[src/rtl/uart_feeder_pkg.sv]
// Shared types and default constants for the UART transmit feeder.
package uart_feeder_pkg;

    localparam int FEEDER_DEPTH   = 8;
    localparam int FEEDER_TIMEOUT = 4;
    localparam int FEEDER_COUNT_W = 5;

    typedef enum logic [1:0] {
        ST_IDLE      = 2'd0,
        ST_START     = 2'd1,
        ST_WAIT_BUSY = 2'd2,
        ST_WAIT_DONE = 2'd3
    } feeder_state_t;

    // Bits needed to hold a countdown value 0..t (at least one bit).
    function automatic int timer_width(input int t);
        return (t < 2) ? 1 : $clog2(t + 1);
    endfunction

endpackage

[src/rtl/sync_fifo.sv]
// Byte FIFO with wrapping pointers and a separate occupancy counter.
// The head byte is read combinationally so the consumer can capture it
// on the same edge that it pops.
module sync_fifo
    import uart_feeder_pkg::*;
#(
    parameter int DEPTH = FEEDER_DEPTH
) (
    input  logic                      clk,
    input  logic                      rst,
    input  logic                      i_flush,
    input  logic                      i_push_valid,
    input  logic [7:0]                i_push_data,
    output logic                      o_push_ready,
    input  logic                      i_pop,
    output logic [7:0]                o_head,
    output logic [FEEDER_COUNT_W-1:0] o_count
);

    localparam int PW = $clog2(DEPTH);
    localparam logic [FEEDER_COUNT_W-1:0] FULL_COUNT = FEEDER_COUNT_W'(DEPTH);

    logic [7:0]                r_mem [DEPTH];
    logic [PW-1:0]             r_wr_ptr;
    logic [PW-1:0]             r_rd_ptr;
    logic [FEEDER_COUNT_W-1:0] r_count;
    logic                      w_push;
    logic                      w_pop;

    // Ready comes only from registered occupancy plus the flush/reset gates,
    // so a push can never land on a full FIFO.
    assign o_push_ready = !rst && !i_flush && (r_count < FULL_COUNT);
    assign w_push       = i_push_valid && o_push_ready;
    assign w_pop        = i_pop && !i_flush && (r_count != '0);
    assign o_head       = r_mem[r_rd_ptr];
    assign o_count      = r_count;

    // Storage write; contents need no reset because count gates every read.
    always_ff @(posedge clk) begin
        if (w_push) begin
            r_mem[r_wr_ptr] <= i_push_data;
        end
    end

    // Pointer and occupancy bookkeeping; flush empties the queue outright.
    always_ff @(posedge clk or posedge rst) begin
        if (rst) begin
            r_wr_ptr <= '0;
            r_rd_ptr <= '0;
            r_count  <= '0;
        end else if (i_flush) begin
            r_wr_ptr <= '0;
            r_rd_ptr <= '0;
            r_count  <= '0;
        end else begin
            if (w_push) begin
                r_wr_ptr <= r_wr_ptr + PW'(1);
            end
            if (w_pop) begin
                r_rd_ptr <= r_rd_ptr + PW'(1);
            end
            case ({w_push, w_pop})
                2'b10:   r_count <= r_count + FEEDER_COUNT_W'(1);
                2'b01:   r_count <= r_count - FEEDER_COUNT_W'(1);
                default: r_count <= r_count;
            endcase
        end
    end

endmodule

[src/rtl/uart_tx_feeder.sv]
// Queues upstream bytes and hands them one at a time to a UART transmitter,
// watching for the transmitter's busy handshake and flagging a missing one.
module uart_tx_feeder
    import uart_feeder_pkg::*;
#(
    parameter int DEPTH   = FEEDER_DEPTH,
    parameter int TIMEOUT = FEEDER_TIMEOUT
) (
    input  logic                      clk,
    input  logic                      rst,
    input  logic                      i_s_valid,
    input  logic [7:0]                i_s_data,
    output logic                      o_s_ready,
    input  logic                      i_flush,
    output logic                      o_tx_start,
    output logic [7:0]                o_tx_data,
    input  logic                      i_tx_busy,
    output logic [FEEDER_COUNT_W-1:0] o_fifo_count,
    output logic                      o_timeout_err,
    input  logic                      i_clear_err
);

    localparam int TW = timer_width(TIMEOUT);
    localparam logic [TW-1:0] TIMER_LOAD = TW'(TIMEOUT);

    feeder_state_t             r_state;
    logic                      r_tx_start;
    logic [7:0]                r_tx_data;
    logic [TW-1:0]             r_timer;
    logic                      r_timeout_err;
    logic                      w_pop;
    logic [7:0]                w_head;
    logic [FEEDER_COUNT_W-1:0] w_count;

    // Pop only from IDLE; a flush in the same cycle wins over the pop.
    assign w_pop = (r_state == ST_IDLE) && (w_count != '0) && !i_flush;

    sync_fifo #(
        .DEPTH (DEPTH)
    ) u_fifo (
        .clk          (clk),
        .rst          (rst),
        .i_flush      (i_flush),
        .i_push_valid (i_s_valid),
        .i_push_data  (i_s_data),
        .o_push_ready (o_s_ready),
        .i_pop        (w_pop),
        .o_head       (w_head),
        .o_count      (w_count)
    );

    assign o_tx_start    = r_tx_start;
    assign o_tx_data     = r_tx_data;
    assign o_fifo_count  = w_count;
    assign o_timeout_err = r_timeout_err;

    // Handshake FSM with registered outputs; a timeout set overrides a clear
    // in the same cycle because its assignment comes later in the block.
    always_ff @(posedge clk or posedge rst) begin
        if (rst) begin
            r_state       <= ST_IDLE;
            r_tx_start    <= 1'b0;
            r_tx_data     <= 8'h00;
            r_timer       <= '0;
            r_timeout_err <= 1'b0;
        end else begin
            if (i_clear_err) begin
                r_timeout_err <= 1'b0;
            end
            case (r_state)
                ST_IDLE: begin
                    if (w_pop) begin
                        r_tx_data  <= w_head;
                        r_tx_start <= 1'b1;
                        r_state    <= ST_START;
                    end
                end
                ST_START: begin
                    r_tx_start <= 1'b0;
                    r_timer    <= TIMER_LOAD;
                    r_state    <= ST_WAIT_BUSY;
                end
                ST_WAIT_BUSY: begin
                    if (i_tx_busy) begin
                        r_state <= ST_WAIT_DONE;
                    end else if (r_timer <= TW'(1)) begin
                        r_timer       <= '0;
                        r_timeout_err <= 1'b1;
                        r_state       <= ST_IDLE;
                    end else begin
                        r_timer <= r_timer - TW'(1);
                    end
                end
                ST_WAIT_DONE: begin
                    if (!i_tx_busy) begin
                        r_state <= ST_IDLE;
                    end
                end
                default: begin
                    r_state    <= ST_IDLE;
                    r_tx_start <= 1'b0;
                end
            endcase
        end
    end

endmodule

[config.mk]
export PLATFORM = asap7
export DESIGN_NAME = uart_tx_feeder
export DESIGN_NICKNAME = d
export VERILOG_FILES = /design/src/rtl/uart_feeder_pkg.sv /design/src/rtl/sync_fifo.sv /design/src/rtl/uart_tx_feeder.sv
export SDC_FILE = /design/constraint.sdc
export NUM_CORES = 1
export LEC_CHECK = 0
export ABC_CLOCK_PERIOD_IN_PS = 300
export BUFFER_PORTS_ARGS = -buffer_cell BUFx2_ASAP7_75t_R
export CAP_MARGIN = 10
export CORE_MARGIN = 1.5
export CORE_UTILIZATION = 36
export CORNER = BC
export DETAILED_ROUTE_END_ITERATION = 8
export GPL_ROUTABILITY_DRIVEN = 1
export PLACE_DENSITY = 0.68
export SLEW_MARGIN = 25
export SYNTH_ARGS = -nofsm -noshare
export SYNTH_HDL_FRONTEND = slang
export SYNTH_SLANG_ARGS = --single-unit
[constraint.sdc]
# times in ps, capacitances in fF
create_clock -name clk -period 300 [get_ports clk]
set_clock_uncertainty 20 [all_clocks]
set_input_delay 15 -clock clk [delete_from_list [all_inputs] [get_ports clk]]
set_output_delay 15 -clock clk [all_outputs]
set_load 0.5 [all_outputs]
Word-level counts from Yosys, hierarchy flattened
Memories as Yosys holds them, arrays and structs flattened. A register that Yosys moved wholly into a read port is not among the register bits.
Cells that the tools add are included.

storage, ports and cells
  memories = 1
  input port bits = 14
  ROM bits = 0
  output and inout bits = 16
  latch bits = 0
  logic and storage cells = 66
  memory bits (writable) = 64
  register bits after elaboration = 18

operators by class
  divide/modulo/power cells = 0
  shift operators = 0
  add/sub/neg operators = 5
  equality and inequality tests = 9
  $mul = 0
  multiplexer cells = 22
  bitwise gates (word level) = 0
  magnitude comparators = 2
  reductions and logical operators = 20

memories
  memory        depth  width  read ports  clocked after memory_dff  wr ports  RTL line         RTL
  u_fifo.r_mem  8      8      1           1                         1         sync_fifo.sv:23  logic [7:0] r_mem [DEPTH];

operators by type and width
  operator                                                        number
  2-to-1 mux 3 bit                                                6
  case mux 5 bit (2 select lines)                                 1
  2-to-1 mux 2 bit                                                4
  case mux 2 bit (4 select lines)                                 1
  nonzero test 2 bit                                              4
  logical AND 1 bit                                               7
  2-to-1 mux 1 bit                                                7
  adder 3 x 1 -> 3 bit, second input constant                     2
  equality test 2 bit, second input constant                      3
  case mux 3 bit (2 select lines)                                 1
  AND reduction 2 bit                                             3
  adder 5 x 1 -> 5 bit, second input constant                     1
  < comparator 5 x 4 -> 1 bit, second input constant              1
  2-to-1 mux 5 bit                                                1
  nonzero test 5 bit                                              1
  subtractor 5 x 1 -> 5 bit, second input constant                1
  equality test 2 x 1 -> 1 bit, second input constant             2
  != test 2 bit, second input constant                            2
  less-or-equal comparator 3 x 1 -> 1 bit, second input constant  1
  != test 3 bit, second input constant                            1
  AND reduction 3 bit                                             1
  nonzero test 3 bit                                              1
  subtractor 3 x 1 -> 3 bit, second input constant                1
  logical NOT 1 bit                                               2
  3 further kinds                                                 3

Depth between registers and ports, before layout
Gate-level depths: netlist (run 1).

  depth in word-level cells = 8
  depth in mapped cells = 11
  depth with buffers taken out = 10

Hierarchy
Synthesis (run 1) repeated with hierarchy kept, for this count alone.

second synthesis, totals
  cells, all modules = 525
  area total of the unflattened synthesis = 67.520 sq um

by module, submodules not included
  module          area each (sq um)  seq. area each (sq um)  cells each  instances
  sync_fifo       55.696             22.832                  447         1
  uart_tx_feeder  11.824             5.686                   78          1

Worst setup path before layout (run 1)
Ideal clock, no wire load.

  path type = register to register
  start point = reg u_fifo.r_count[2], in the netlist u_fifo.o_count[2]
  end point = reg u_fifo.r_count[3], in the netlist u_fifo.o_count[3]
  period minus slack after synthesis = 302.6 ps
  arrival = 267.8 ps
  stages on the path, launching flop included = 10
  buffers on the path = 0
  path slack = -2.6 ps
  setup time = 14.8 ps
  required time = 265.2 ps
  path through = DFFASRHQNx1 -> AND5x1 -> NOR3x1 -> NAND2x1 -> INVx1 -> FAx1 -> FAx1 -> OR4x1 -> OA211x2 -> NOR2x1

on the way
  longest elaborated chain between the ends = 8
  elaborated cells between the ends (all ways) = 15
  classes of those cells = add/sub: 2; order compare: 1; eq/ne: 2; mux: 2; reduce/logical: 8

RTL lines
  item                                                                                 RTL line         RTL
  from (decl)                                                                          sync_fifo.sv:26  logic [FEEDER_COUNT_W-1:0] r_count;
  from (signal assigned)                                                               sync_fifo.sv:63  2'b10: r_count <= r_count + FEEDER_COUNT_W'(1);
  from (signal assigned)                                                               sync_fifo.sv:64  2'b01: r_count <= r_count - FEEDER_COUNT_W'(1);
  from (signal assigned)                                                               sync_fifo.sv:65  default: r_count <= r_count;
  parallel branches: the longest is 8 deep, another holds < comparator 5 x 4 -> 1 bit  --

Parallel ways; which one is timed is not known.
A chain may end at the register's enable or synchronous reset.

Worst setup path in the final report (run 1)
  start point = reg u_fifo.r_count[3], in the netlist u_fifo.o_count[3]
  end point = reg u_fifo.r_count[3], in the netlist u_fifo.o_count[3]

The elaborated chain is that of the path after synthesis.

==> results of run 1 <==
-- registers in the layout (all words and copies together) (netlist names) --
signal and count:
r_state 2, u_fifo.r_rd_ptr 3, u_fifo.r_wr_ptr 3, u_fifo.o_count 5, o_tx_start 1, r_timer 3, o_timeout_err 1, o_tx_data 8
u_fifo.r_mem 64
-- routing by layer --
layer / track usage (%) / vias up / wire length (um)
M1: - / 1743 / -
M2: 13.4 / 2371 / 520
M3: 10.7 / 204 / 558
M4: 1.78 / 17 / 100
M5: 1.20 / 0 / 17
M6: 0 / 0 / 0
M7: 0 / - / 0
-- cells in the mapped netlist (7+ instances only) --
library cell | number | area, sq um
NOR2x1_ASAP7_75t_R | 20 | 1.75
BUFx2_ASAP7_75t_R | 14 | 1.02
AND2x2_ASAP7_75t_R | 7 | 0.612
AO21x1_ASAP7_75t_R | 36 | 3.15
AND3x1_ASAP7_75t_R | 11 | 0.962
DFFASRHQNx1_ASAP7_75t_R | 26 | 9.86
DFFHQNx1_ASAP7_75t_R | 64 | 18.7
BUFx6f_ASAP7_75t_R | 10 | 1.46
OA211x2_ASAP7_75t_R | 35 | 4.08
OR4x1_ASAP7_75t_R | 7 | 0.714
OA21x2_ASAP7_75t_R | 49 | 5.00
INVx1_ASAP7_75t_R | 65 | 2.84
NAND2x1_ASAP7_75t_R | 85 | 7.44
OR3x1_ASAP7_75t_R | 20 | 1.75
-- area by class of cell --
| type | count | area [sq um] |
|---|---|---|
| multi-input combinational | 294 | 28.8 |
| clock inverter | 2 | 0.146 |
| tap | 98 | 2.86 |
| tie | 26 | 1.14 |
| fill | 806 | 103 |
| timing repair buffer | 87 | 6.56 |
| sequential | 90 | 28.5 |
| clock buffer | 14 | 2.10 |
| inverter | 67 | 2.97 |
-- power breakdown --
group          switching, mW  internal (mW)
sequential            0.0837          0.595
clock                  0.155          0.184
combinational          0.276          0.324
total                  0.515           1.10
-- cells by family after synthesis --
logic type,synth area share [%]
buffers and inverters,11.2
flip-flops,44.2
other,0.0678
XOR/XNOR,0.995
AND/OR/NAND/NOR,22.8
adder cells (fa/ha/maj),0.633
AO/OA/AOI/OAI,20.1
-- stage by stage --
step	instance area (sq um)	cells	worst slack, ps
4_1_cts	73.1	678	7.99
6_report	73.1	678	7.10
3_5_place_dp	67.4	615	9.72
5_1_grt	73.1	678	1.01
2_1_floorplan	65.6	509	4.80
3_3_place_gp	67.4	615	15.3
-- worst min-delay path, delay by kind of cell --
family	cells	cell delay, ps
AO/OA/AOI/OAI	1	17
buffers and inverters	4	53
-- path summary, 6_finish.rpt --
path,start,end,slack (ps),cells after the start
worst max-delay path,u_fifo.o_count[3],u_fifo.o_count[3],7,9
worst min-delay path,i_s_data[0],u_fifo.r_mem[6][0],4,5
worst max register to register,u_fifo.o_count[3],u_fifo.o_count[3],7,9
worst min register to register,u_fifo.o_count[1],u_fifo.o_count[1],20,1
max in group asynchronous,rst,u_fifo.r_wr_ptr[0],220,4
min in group asynchronous,rst,u_fifo.o_count[4],9,4
==> metrics.log, run 1 <==
INFO  metric static-leakage-power = between 40 and 50 nW
INFO  metric path_class = reg -> reg
INFO  metric dieWidth = 16.4 um
INFO  metric power_density = 22100 nW/um^2
INFO  metric layout_commonest_cell = NAND2x1_ASAP7_75t_R
INFO  metric post-route-min-period = 293 ps
INFO  metric final_hold_viols = 0
INFO  metric number_of_standard_cells_after_synthesis = 484
INFO  metric design.portCount = 30
INFO  metric setup_tns = 0 ps
INFO  metric first_global_vias = 4033
INFO  metric max_slew_margin = 42.9%
INFO  metric cts-buffers-inserted = 9
INFO  metric cts.reportedPaths.clkPinSlew = 20 ps
INFO  metric global_route.usage.total = 5.55%
INFO  metric core_area = about 180 sq um
INFO  metric critPathMostFrequentCell = FAx1_ASAP7_75t_R
INFO  metric fin_worst_hold_slack = 4.24 ps
INFO  metric maxClockFrequency = approximately 3400 MHz
INFO  metric critical_path.endpoint_type = register
INFO  metric critPathMaxFanout = 6
INFO  metric final_max_slew_viol_count = 0
INFO  metric postCtsSetupRepairBufs = 0
INFO  metric global_route.overflow_total = 0
INFO  metric initial_utilization = 36.5%
INFO  metric synth-seq-area-share = 44.2%
INFO  metric route.final.wire_length = 1200 um
INFO  metric maximum_number_of_pins_on_one_net_before_global_route_repair = slightly below 70
INFO  metric detailed_place_hpwl = 770 um
INFO  metric run_status = finished clean
INFO  metric die_y = ~16 um
INFO  metric detailedRoute.firstIterationViolations = 103
INFO  metric worst_path_largest_cell_delay = 59 ps
INFO  metric critPathSlowestCell = DFFASRHQNx1_ASAP7_75t_R
INFO  metric synthesized_area_divided_by_synthesized_cell_count = roughly 0.13 sq um
INFO  metric clock_latency_at_the_later_pin_of_the_worst_skew_pair = 49 ps
INFO  metric worst_slew_pin_slew = roughly 180 ps
INFO  metric final_routed_drc_violation_total = 0
INFO  metric route.detailed.vias_per_inst = 6.39
INFO  metric wl_per_cell = 1.77 um
INFO  metric finalCritPeriodShare = ~98%
INFO  metric cts.hold.buffers_added = 47
INFO  metric cts.sinks = 90
INFO  metric min_delay_worst_type = in -> reg
INFO  metric worst_ir_drop_on_vdd = 0.00491 V
INFO  metric worst_ep_required_time = 318 ps
INFO  metric ant_nets = 0
INFO  metric wire_length_of_the_first_global_routing_pass = ~1900 um
INFO  metric netlist-cell-type-count = 32
INFO  metric clockBufferDepth = 2
INFO  metric post_cts_resized = 0
INFO  metric synth_warnings = 1
INFO  metric final_cell_mix = 84 x NAND2x1_ASAP7_75t_R, 77 x BUFx2_ASAP7_75t_R, 65 x INVx1_ASAP7_75t_R
INFO  metric via_count = 4335
INFO  metric clock_tree.htree_level_count = 3
INFO  metric synthToLayoutAreaGrowth = 13.3%
INFO  metric finish.utilization = just over 40%
INFO  metric clock-root-buffer = BUFx4_ASAP7_75t_R
INFO  metric synth_top_flop_cell = DFFHQNx1_ASAP7_75t_R
INFO  metric placement.io_buffers = 29
INFO  metric cts_tree = built
INFO  metric worst_endpoint_data_arrival_time = around 310 ps
INFO  metric die_area = 268 sq um
INFO  metric ff_latch_count_synth = 90
INFO  metric timing.critical_path.buf_inv = 1
INFO  metric grt_setup_unrepaired = false
INFO  metric crit_path_cell_chain = AND5x1 -> NOR3x1 -> NAND2x2 -> INVx1 -> FAx1 -> FAx1 -> OR4x1 -> OA211x2 -> NOR2x1
INFO  metric report.final.setup_viol = 0
INFO  metric floorplan.rows = 49
INFO  metric max_cap_violations = 0
INFO  metric diodes = 0
INFO  metric setup.worst_path.start_class = register
INFO  metric design.final.nets = between 500 and 600
INFO  metric post_route_cells_drive_above_1_share = 35.0%
INFO  metric cell_family_with_most_cp_delay = simple AND/OR/NAND/NOR gates
INFO  metric syn_area = 64.5 sq um
INFO  metric synth-async-reset-ratio = 28.9%
INFO  metric globalplace.congestion = approximately 0.56
INFO  metric power = roughly 1.6 mW
INFO  metric drt_pre_antenna_iters = 4
Note: power is estimated with default switching activity, not from simulation.
==> run 2: changes to the inputs <==
Settings changed: CORE_MARGIN 1.5 to 1, RECOVER_POWER from default to 100.
==> run 2 against run 1 <==
Effect of this change: clock-buffer cell count down 2; largest cell class unchanged; register-to-register slack about the same; global-route usage up 0.64 points; critical path type unchanged; critical endpoint unchanged; die area down 12%; sequential cell count unchanged.
==> metrics.log, run 2 (same netlist as run 1, synthesis figures left out) <==
INFO  metric run_status = finished clean
INFO  metric design.final.nets = 592 (+0.17%)
INFO  metric dieWidth = 15.4 um (-6.1%)
INFO  metric design.portCount = 30 (unchanged)
INFO  metric worst_path_largest_cell_delay = 57 ps (-3 ps)
INFO  metric die_y = 15.4 um (-6.1%)
INFO  metric cts.sinks = 90 (unchanged)
INFO  metric num-fill-cells = 835 (+3.6%)
INFO  metric setup_tns = 0 ps (unchanged)
INFO  metric comb_power_share = 39.3% (+2.2 points)
INFO  metric worst_ep_required_time = 318 ps (about the same)
INFO  metric layout_commonest_cell = BUFx2_ASAP7_75t_R
INFO  metric ant_nets = 0 (unchanged)
INFO  metric wire_length_of_the_first_global_routing_pass = 1880 um (-2.4%)
INFO  metric route.detailed.vias_per_inst = 6.42 (+0.37%)
INFO  metric cts_tree = built
INFO  metric report.final.setup_viol = 0 (unchanged)
INFO  metric maxClockFrequency = 3410 MHz (-0.11%)
INFO  metric multi_input_comb_area = 28.8 sq um (about the same)
INFO  metric power.share.sequential = 44.6% (+2.7 points)
INFO  metric worst_endpoint_data_arrival_time = 311 ps (about the same)
INFO  metric first_global_vias = 4116 (+2.1%)
INFO  metric p_int = 1.02 mW (-7.9%)
INFO  metric power.share.clock = 16.1% (-4.9 points)
INFO  metric final_cell_mix = 88 x BUFx2_ASAP7_75t_R, 84 x NAND2x1_ASAP7_75t_R, 65 x INVx1_ASAP7_75t_R
INFO  metric path_class = reg -> reg
INFO  metric detailedRoute.firstIterationViolations = 129 (+25%)
INFO  metric post_route_cells_drive_above_1_share = 34.8% (-0.17 points)
INFO  metric global_route.overflow_total = 0 (unchanged)
INFO  metric finalCritPeriodShare = 97.7% (+0.10 points)
INFO  metric hold_path_depth = 5 (unchanged)
INFO  metric regArea = 28.5 sq um (unchanged)
INFO  metric wl_m3 = 527 um (-5.6%)
INFO  metric static-leakage-power = 43.0 nW (-3.2%)
INFO  metric globalplace.congestion = 0.569 (+2.4%)
INFO  metric switch_pwr = 0.504 mW (-2.1%)
INFO  metric largest_register_ffs = 64 (unchanged)
INFO  metric critPathMaxFanout = 5 (-1)
INFO  metric drt-m2-wl = 490 um (-5.8%)
INFO  metric clockBufferDepth = 2 (unchanged)
INFO  metric post_cts_resized = 0 (unchanged)
INFO  metric cts.reportedPaths.clkPinSlew = 19 ps (about the same)
INFO  metric critical_path.endpoint_type = register
INFO  metric crit_path_cell_chain = AND5x1 -> NOR3x1 -> NAND2x2 -> INVx1 -> FAx1 -> FAx1 -> OR4x1 -> OA211x2 -> NOR2x1
INFO  metric m4RoutedLength = 102 um (+2.0%)
INFO  metric initial_utilization = 36.5% (unchanged)
INFO  metric synthToLayoutAreaGrowth = 11.8%
INFO  metric floorplan.rows = 49 (unchanged)
INFO  metric post-route-min-period = 293 ps (+0.309 ps)
INFO  metric place_inst = 615 (unchanged)
INFO  metric dp_worst_setup_slack = 4.60 ps (-5.12 ps)
INFO  metric largest_register = u_fifo.r_mem
INFO  metric placement.io_buffers = 29 (unchanged)
INFO  metric setup.worst_path.start_class = register
INFO  metric core_area = 176 sq um (unchanged)
INFO  metric power_density = 21100 nW/um^2 (-4.8%)
INFO  metric max_slew_margin = 28.7% (-14 points)
INFO  metric maximum_number_of_pins_on_one_net_before_global_route_repair = 68 (unchanged)
INFO  metric final_max_slew_viol_count = 0 (unchanged)
INFO  metric diodes = 0 (unchanged)
INFO  metric postLayoutSetupSlackWorst = 6.79 ps (-0.309 ps)
INFO  metric clock-root-buffer = BUFx4_ASAP7_75t_R
INFO  metric clock_tree.htree_level_count = 3 (unchanged)
INFO  metric rr_worst_depth = 9 (unchanged)
INFO  metric final_hold_viols = 0 (unchanged)
INFO  metric via_count = 4351 (+0.37%)
INFO  metric layout.cells.non_filler = 678 (unchanged)
INFO  metric global_route.usage.total = 6.19% (+0.64 points)
INFO  metric max_cap_violations = 0 (unchanged)
INFO  metric route.final.wire_length = 1130 um (-5.4%)
INFO  metric clock_latency_at_the_later_pin_of_the_worst_skew_pair = 48 ps (about the same)
INFO  metric min_delay_worst_type = in -> reg
INFO  metric final_routed_drc_violation_total = 0 (unchanged)
INFO  metric worst_slew_pin_slew = 228 ps (+45.3 ps)
INFO  metric cts-buffers-inserted = 9 (unchanged)
INFO  metric detailed_place_hpwl = 764 um (-0.77%)
INFO  metric wl_per_cell = 1.67 um (-5.4%)
INFO  metric grt_setup_unrepaired = false
INFO  metric critPathMostFrequentCell = FAx1_ASAP7_75t_R
INFO  metric critPathSlowestCell = DFFASRHQNx1_ASAP7_75t_R
INFO  metric sw_frac_of_total = 33.2% (+1.3 points)
INFO  metric finish.utilization = 40.9% (-0.55 points)
INFO  metric drt_pre_antenna_iters = 4 (unchanged)
INFO  metric worst_ir_drop_on_vdd = 0.00389 V (-21%)
INFO  metric die_area = 237 sq um (-12%)
-- run 2: cell types whose count changed in the layout (fill, tap and decap cells not counted), sizes merged --
cell  change
BUF       -1
INV       +1
-- run 2: cell type report --
class	instances	area share [%]
multi-input cells	294	39.9
flip-flops and latches	90	39.6
repair buffers	88	8.92
inverters	67	4.13
well taps	98	3.96
clock buffers	12	1.70
tie cells	26	1.58
clock inverters	3	0.283
-- run 2: timing repair --
action	CTS	global route
hold buffers	47	0
endpoints found under the hold margin	107	0
endpoints found under the setup margin	0	1
setup buffers	0	1
-- run 2: final timing paths --
kind                                      end         startpoint  slack [ps]
max                         u_fifo.o_count[3]  u_fifo.o_count[3]           7
min                        u_fifo.r_mem[6][0]        i_s_data[0]           5
max reg2reg                 u_fifo.o_count[3]  u_fifo.o_count[3]           7
min reg2reg                 u_fifo.o_count[1]  u_fifo.o_count[1]          22
max in group asynchronous  u_fifo.r_wr_ptr[1]                rst         217
min in group asynchronous   u_fifo.o_count[3]                rst           9
-- run 2: routing by layer --
layer,GRT usage (%),share of wire [%],up-vias
M7,0,0,-
M6,0,0,0
M5,1.03,1.1,0
M4,2.66,9.0,17
M3,12.0,47,219
M2,14.6,43,2371
M1,-,-,1744
-- run 2: stage by stage --
stage / hold WS, ps / power [mW] / cell area, sq um
floorplan: -2.68 / 1.17 / 65.6
global placement: 13.4 / 1.25 / 67.4
detailed placement: 14.0 / 1.26 / 67.4
CTS: 3.23 / 1.52 / 72.2
global route: 2.63 / 1.57 / 72.1
finish: 5.08 / 1.52 / 72.1
-- run 2: critical path, delay by kind of cell, from the launching register on --
family / cells / cell delay (ps)
buffers and inverters: 1 / 12
DFF: 1 / 57
and+or+nand+nor: 5 / 112
AOI/OAI and AO/OA: 1 / 27
adders and majority gates: 2 / 53
-- run 2: power groups by stage --
stage / Combinational, mW / Clock [mW] / Sequential, mW
after floorplan: 0.483 / 0 / 0.689
after global placement: 0.560 / 0 / 0.693
after detailed placement: 0.569 / 0 / 0.696
after CTS: 0.595 / 0.249 / 0.679
after global routing: 0.628 / 0.262 / 0.683
final: 0.597 / 0.244 / 0.678
==> run 3: changes to the inputs <==
Settings changed: ABC_AREA from default to 1.
==> run 3 against run 2 <==
Effect of this change: final cell count shrank 3.1%; total power grew 13%; utilization grew 1.4 points; fmax grew 2.7%; clock power grew 36%; worst setup slack gained 7.7 ps; clock-buffer cell count grew 1; register-to-register slack gained 8 ps; sequential share of layout area is the same; combinational power grew 17%; first-iteration DRC count shrank 74%; largest power group is now combinational logic; highest routed layer unchanged.
==> metrics.log, run 3 <==
INFO  metric run_status = finished clean
INFO  metric power_density = 23800 nW/um^2 (+13%)
INFO  metric grt_setup_unrepaired = false
INFO  metric synth.most_common_cell = AO21x1_ASAP7_75t_R
INFO  metric cts-buffers-inserted = 9 (unchanged)
INFO  metric detailed_place_hpwl = 739 um (-3.4%)
INFO  metric synthToLayoutAreaGrowth = 14.9%
INFO  metric worst_ir_drop_on_vdd = 0.00387 V (-0.62%)
INFO  metric synth.cells.most_frequent = 126 x AO21x1_ASAP7_75t_R, 77 x NOR2x1_ASAP7_75t_R, 64 x DFFHQNx1_ASAP7_75t_R
INFO  metric maxClockFrequency = 3500 MHz (+2.7%)
INFO  metric post_cts_resized = 0 (unchanged)
INFO  metric design.portCount = 30 (unchanged)
INFO  metric finalCritPeriodShare = 95.2% (-2.6 points)
INFO  metric worst_path_largest_cell_delay = 56 ps (about the same)
INFO  metric netlist-cell-type-count = 31 (-3.1%)
INFO  metric max_slew_margin = 60.8% (+32 points)
INFO  metric die_area = 231 sq um (-2.3%)
INFO  metric layout.cells.non_filler = 657 (-3.1%)
INFO  metric synth-seq-area-share = 45.4% (+1.2 points)
INFO  metric cts.sinks = 90 (unchanged)
INFO  metric final_hold_viols = 0 (unchanged)
INFO  metric placement.io_buffers = 29 (unchanged)
INFO  metric worst_ep_required_time = 315 ps (-3 ps)
INFO  metric clock_tree.htree_level_count = 3 (unchanged)
INFO  metric critPathSlowestCell = DFFASRHQNx1_ASAP7_75t_R
INFO  metric route.detailed.vias_per_inst = 6.42 (+0.11%)
INFO  metric diodes = 0 (unchanged)
INFO  metric crit_path_cell_chain = NAND2x2 -> NOR2x2 -> NAND2x2 -> NAND2x1 -> INVx1 -> FAx1 -> FAx1 -> XNOR2x2 -> XOR2x2 -> OAI22x1
INFO  metric setup_tns = 0 ps (unchanged)
INFO  metric report.final.setup_viol = 0 (unchanged)
INFO  metric synthesized_area_divided_by_synthesized_cell_count = 0.135 sq um (+1.3%)
INFO  metric first_global_vias = 4020 (-2.3%)
INFO  metric final_cell_mix = 126 x AO21x1_ASAP7_75t_R, 83 x BUFx2_ASAP7_75t_R, 81 x NOR2x1_ASAP7_75t_R
INFO  metric detailedRoute.firstIterationViolations = 34 (-74%)
INFO  metric final_routed_drc_violation_total = 0 (unchanged)
INFO  metric critPathMaxFanout = 4 (-1)
INFO  metric largest_register = u_fifo.r_mem
INFO  metric place_inst = 592 (-3.7%)
INFO  metric clock-root-buffer = BUFx4_ASAP7_75t_R
INFO  metric wl_per_cell = 1.77 um (+5.8%)
INFO  metric static-leakage-power = 39.5 nW (-8.0%)
INFO  metric synth_top_area_cell = DFFHQNx1_ASAP7_75t_R
INFO  metric globalplace.congestion = 0.563 (-1.1%)
INFO  metric synth.top_cells.by_area = DFFHQNx1_ASAP7_75t_R 30%, AO21x1_ASAP7_75t_R 18%, DFFASRHQNx1_ASAP7_75t_R 16%
INFO  metric number_of_standard_cells_after_synthesis = 465 (-3.9%)
INFO  metric die_y = 15.2 um (-1.2%)
INFO  metric ant_nets = 0 (unchanged)
INFO  metric post-route-min-period = 285 ps (-7.73 ps)
INFO  metric largest_register_ffs = 64 (unchanged)
INFO  metric drt_pre_antenna_iters = 3 (-1)
INFO  metric wire_length_of_the_first_global_routing_pass = 1930 um (+2.7%)
INFO  metric critical_path.endpoint_type = register
INFO  metric worst_slew_pin_slew = 125 ps (-103 ps)
INFO  metric post_route_cells_drive_above_1_share = 22.8% (-12 points)
INFO  metric cts_tree = built
INFO  metric via_count = 4221 (-3.0%)
INFO  metric clockBufferDepth = 2 (unchanged)
INFO  metric dp_worst_setup_slack = 8.37 ps (+3.77 ps)
INFO  metric floorplan.rows = 48 (-2.0%)
INFO  metric design.final.nets = 572 (-3.4%)
INFO  metric rrSetupSlack = 15 ps (+8 ps)
INFO  metric max_cap_violations = 0 (unchanged)
INFO  metric initial_utilization = 36.7% (+0.21 points)
INFO  metric fin_worst_hold_slack = 1.75 ps (-3.33 ps)
INFO  metric route.final.wire_length = 1160 um (+2.6%)
INFO  metric setup.worst_path.start_class = register
INFO  metric maximum_number_of_pins_on_one_net_before_global_route_repair = 35 (-49%)
INFO  metric global_route.overflow_total = 0 (unchanged)
INFO  metric layout_commonest_cell = AO21x1_ASAP7_75t_R
INFO  metric yosys.area.top_type_share = 29.7% (+0.79 points)
INFO  metric path_class = reg -> reg
INFO  metric final_max_slew_viol_count = 0 (unchanged)
INFO  metric synth-async-reset-ratio = 28.9% (unchanged)
INFO  metric min_delay_worst_type = in -> reg
INFO  metric postLayoutSetupSlackWorst = 14.5 ps (+7.73 ps)
INFO  metric worst_endpoint_data_arrival_time = 300 ps (-10 ps)
INFO  metric clock_latency_at_the_later_pin_of_the_worst_skew_pair = 49 ps (about the same)
INFO  metric ff_latch_count_synth = 90 (unchanged)
INFO  metric core_area = 171 sq um (-3.2%)
INFO  metric synth_top_flop_cell = DFFHQNx1_ASAP7_75t_R
INFO  metric cts.reportedPaths.clkPinSlew = 21 ps (+2 ps)
INFO  metric global_route.usage.total = 6.47% (+0.28 points)
INFO  metric synth_warnings = 1 (unchanged)
INFO  metric syn_area = 62.8 sq um (-2.7%)
INFO  metric dieWidth = 15.2 um (-1.2%)
-- run 3: cell types whose count changed after synthesis, sizes merged, moves of 19 or more --
cell   before  now
NOR2       20   82
INV        67   37
NAND2      86   21
AO21       36  136
OR3        20    1
OA211      35    0
OA21       49    3
-- run 3: kinds of logic (layout without fill, tap and decap cells) --
group                    Yosys count  count (layout)  synth area share (%)
XOR/XNOR                           3               3                 0.767
AND/OR/NAND/NOR                  130             130                  19.6
buffers and inverters             69             140                  7.43
other                              1              26                0.0697
adder cells (fa/ha/maj)            2               2                 0.651
AO/OA/AOI/OAI                    170             170                  26.0
flip-flops                        90              90                  45.4
-- run 3: per-layer routing --
layer | GRT usage, % | routed length (um) | part of all wire, %
M2 | 14.6 | 470 | 40
M3 | 13.2 | 562 | 48
M4 | 2.59 | 112 | 9.6
M5 | 1.11 | 15 | 1.3
M6 | 0 | 0 | 0
M7 | 0 | 0 | 0
-- run 3: critical path, delay by kind of cell, from the launching register on --
kind	cells	cell delay [ps]
fa+ha+maj	2	58
flops	1	56
buf+inv	1	14
compound gates	1	9
xor+xnor	2	50
simple gates	4	63
-- run 3: area by class of cell --
cell class,instances,area (sq um)
clock inverters,3,0.496
inverters,37,1.72
fillers,822,98.7
flip-flops and latches,90,28.5
clock buffers,13,1.90
well taps,96,2.80
tie cells,26,1.14
multi-input cells,305,29.1
repair buffers,87,6.42
-- run 3: what timing repair did --
item / CTS / global route
setup buffers: 0 / 2
hold endpoints to repair: 104 / 0
setup endpoints to repair: 0 / 1
hold buffers: 47 / 0
-- run 3: path summary, 6_finish.rpt --
check                                        from            endpoint  cells after the start
worst max-delay path            u_fifo.o_count[4]   u_fifo.o_count[3]                     10
worst min-delay path                  i_s_data[5]  u_fifo.r_mem[1][5]                      5
worst max register to register  u_fifo.o_count[4]   u_fifo.o_count[3]                     10
worst min register to register       o_tx_data[2]        o_tx_data[2]                      1
max in group asynchronous                     rst        o_tx_data[5]                      6
min in group asynchronous                     rst          r_timer[1]                      6
-- run 3: through the flow --
stage | util (%) | total power, mW | instance area (sq um)
finish | 42.2 | 1.72 | 72.1
global route | 42.2 | 1.78 | 72.1
CTS | 42.4 | 1.73 | 72.4
detailed placement | 39.0 | 1.38 | 66.6
global placement | 39.0 | 1.37 | 66.6
floorplan | - | 1.28 | 63.8
-- run 3: report_power, final --
| group | switching (mW) | internal, mW | total (mW) |
|---|---|---|---|
| registers | 0.0830 | 0.600 | 0.683 |
| logic | 0.343 | 0.359 | 0.701 |
| clock network | 0.161 | 0.173 | 0.333 |
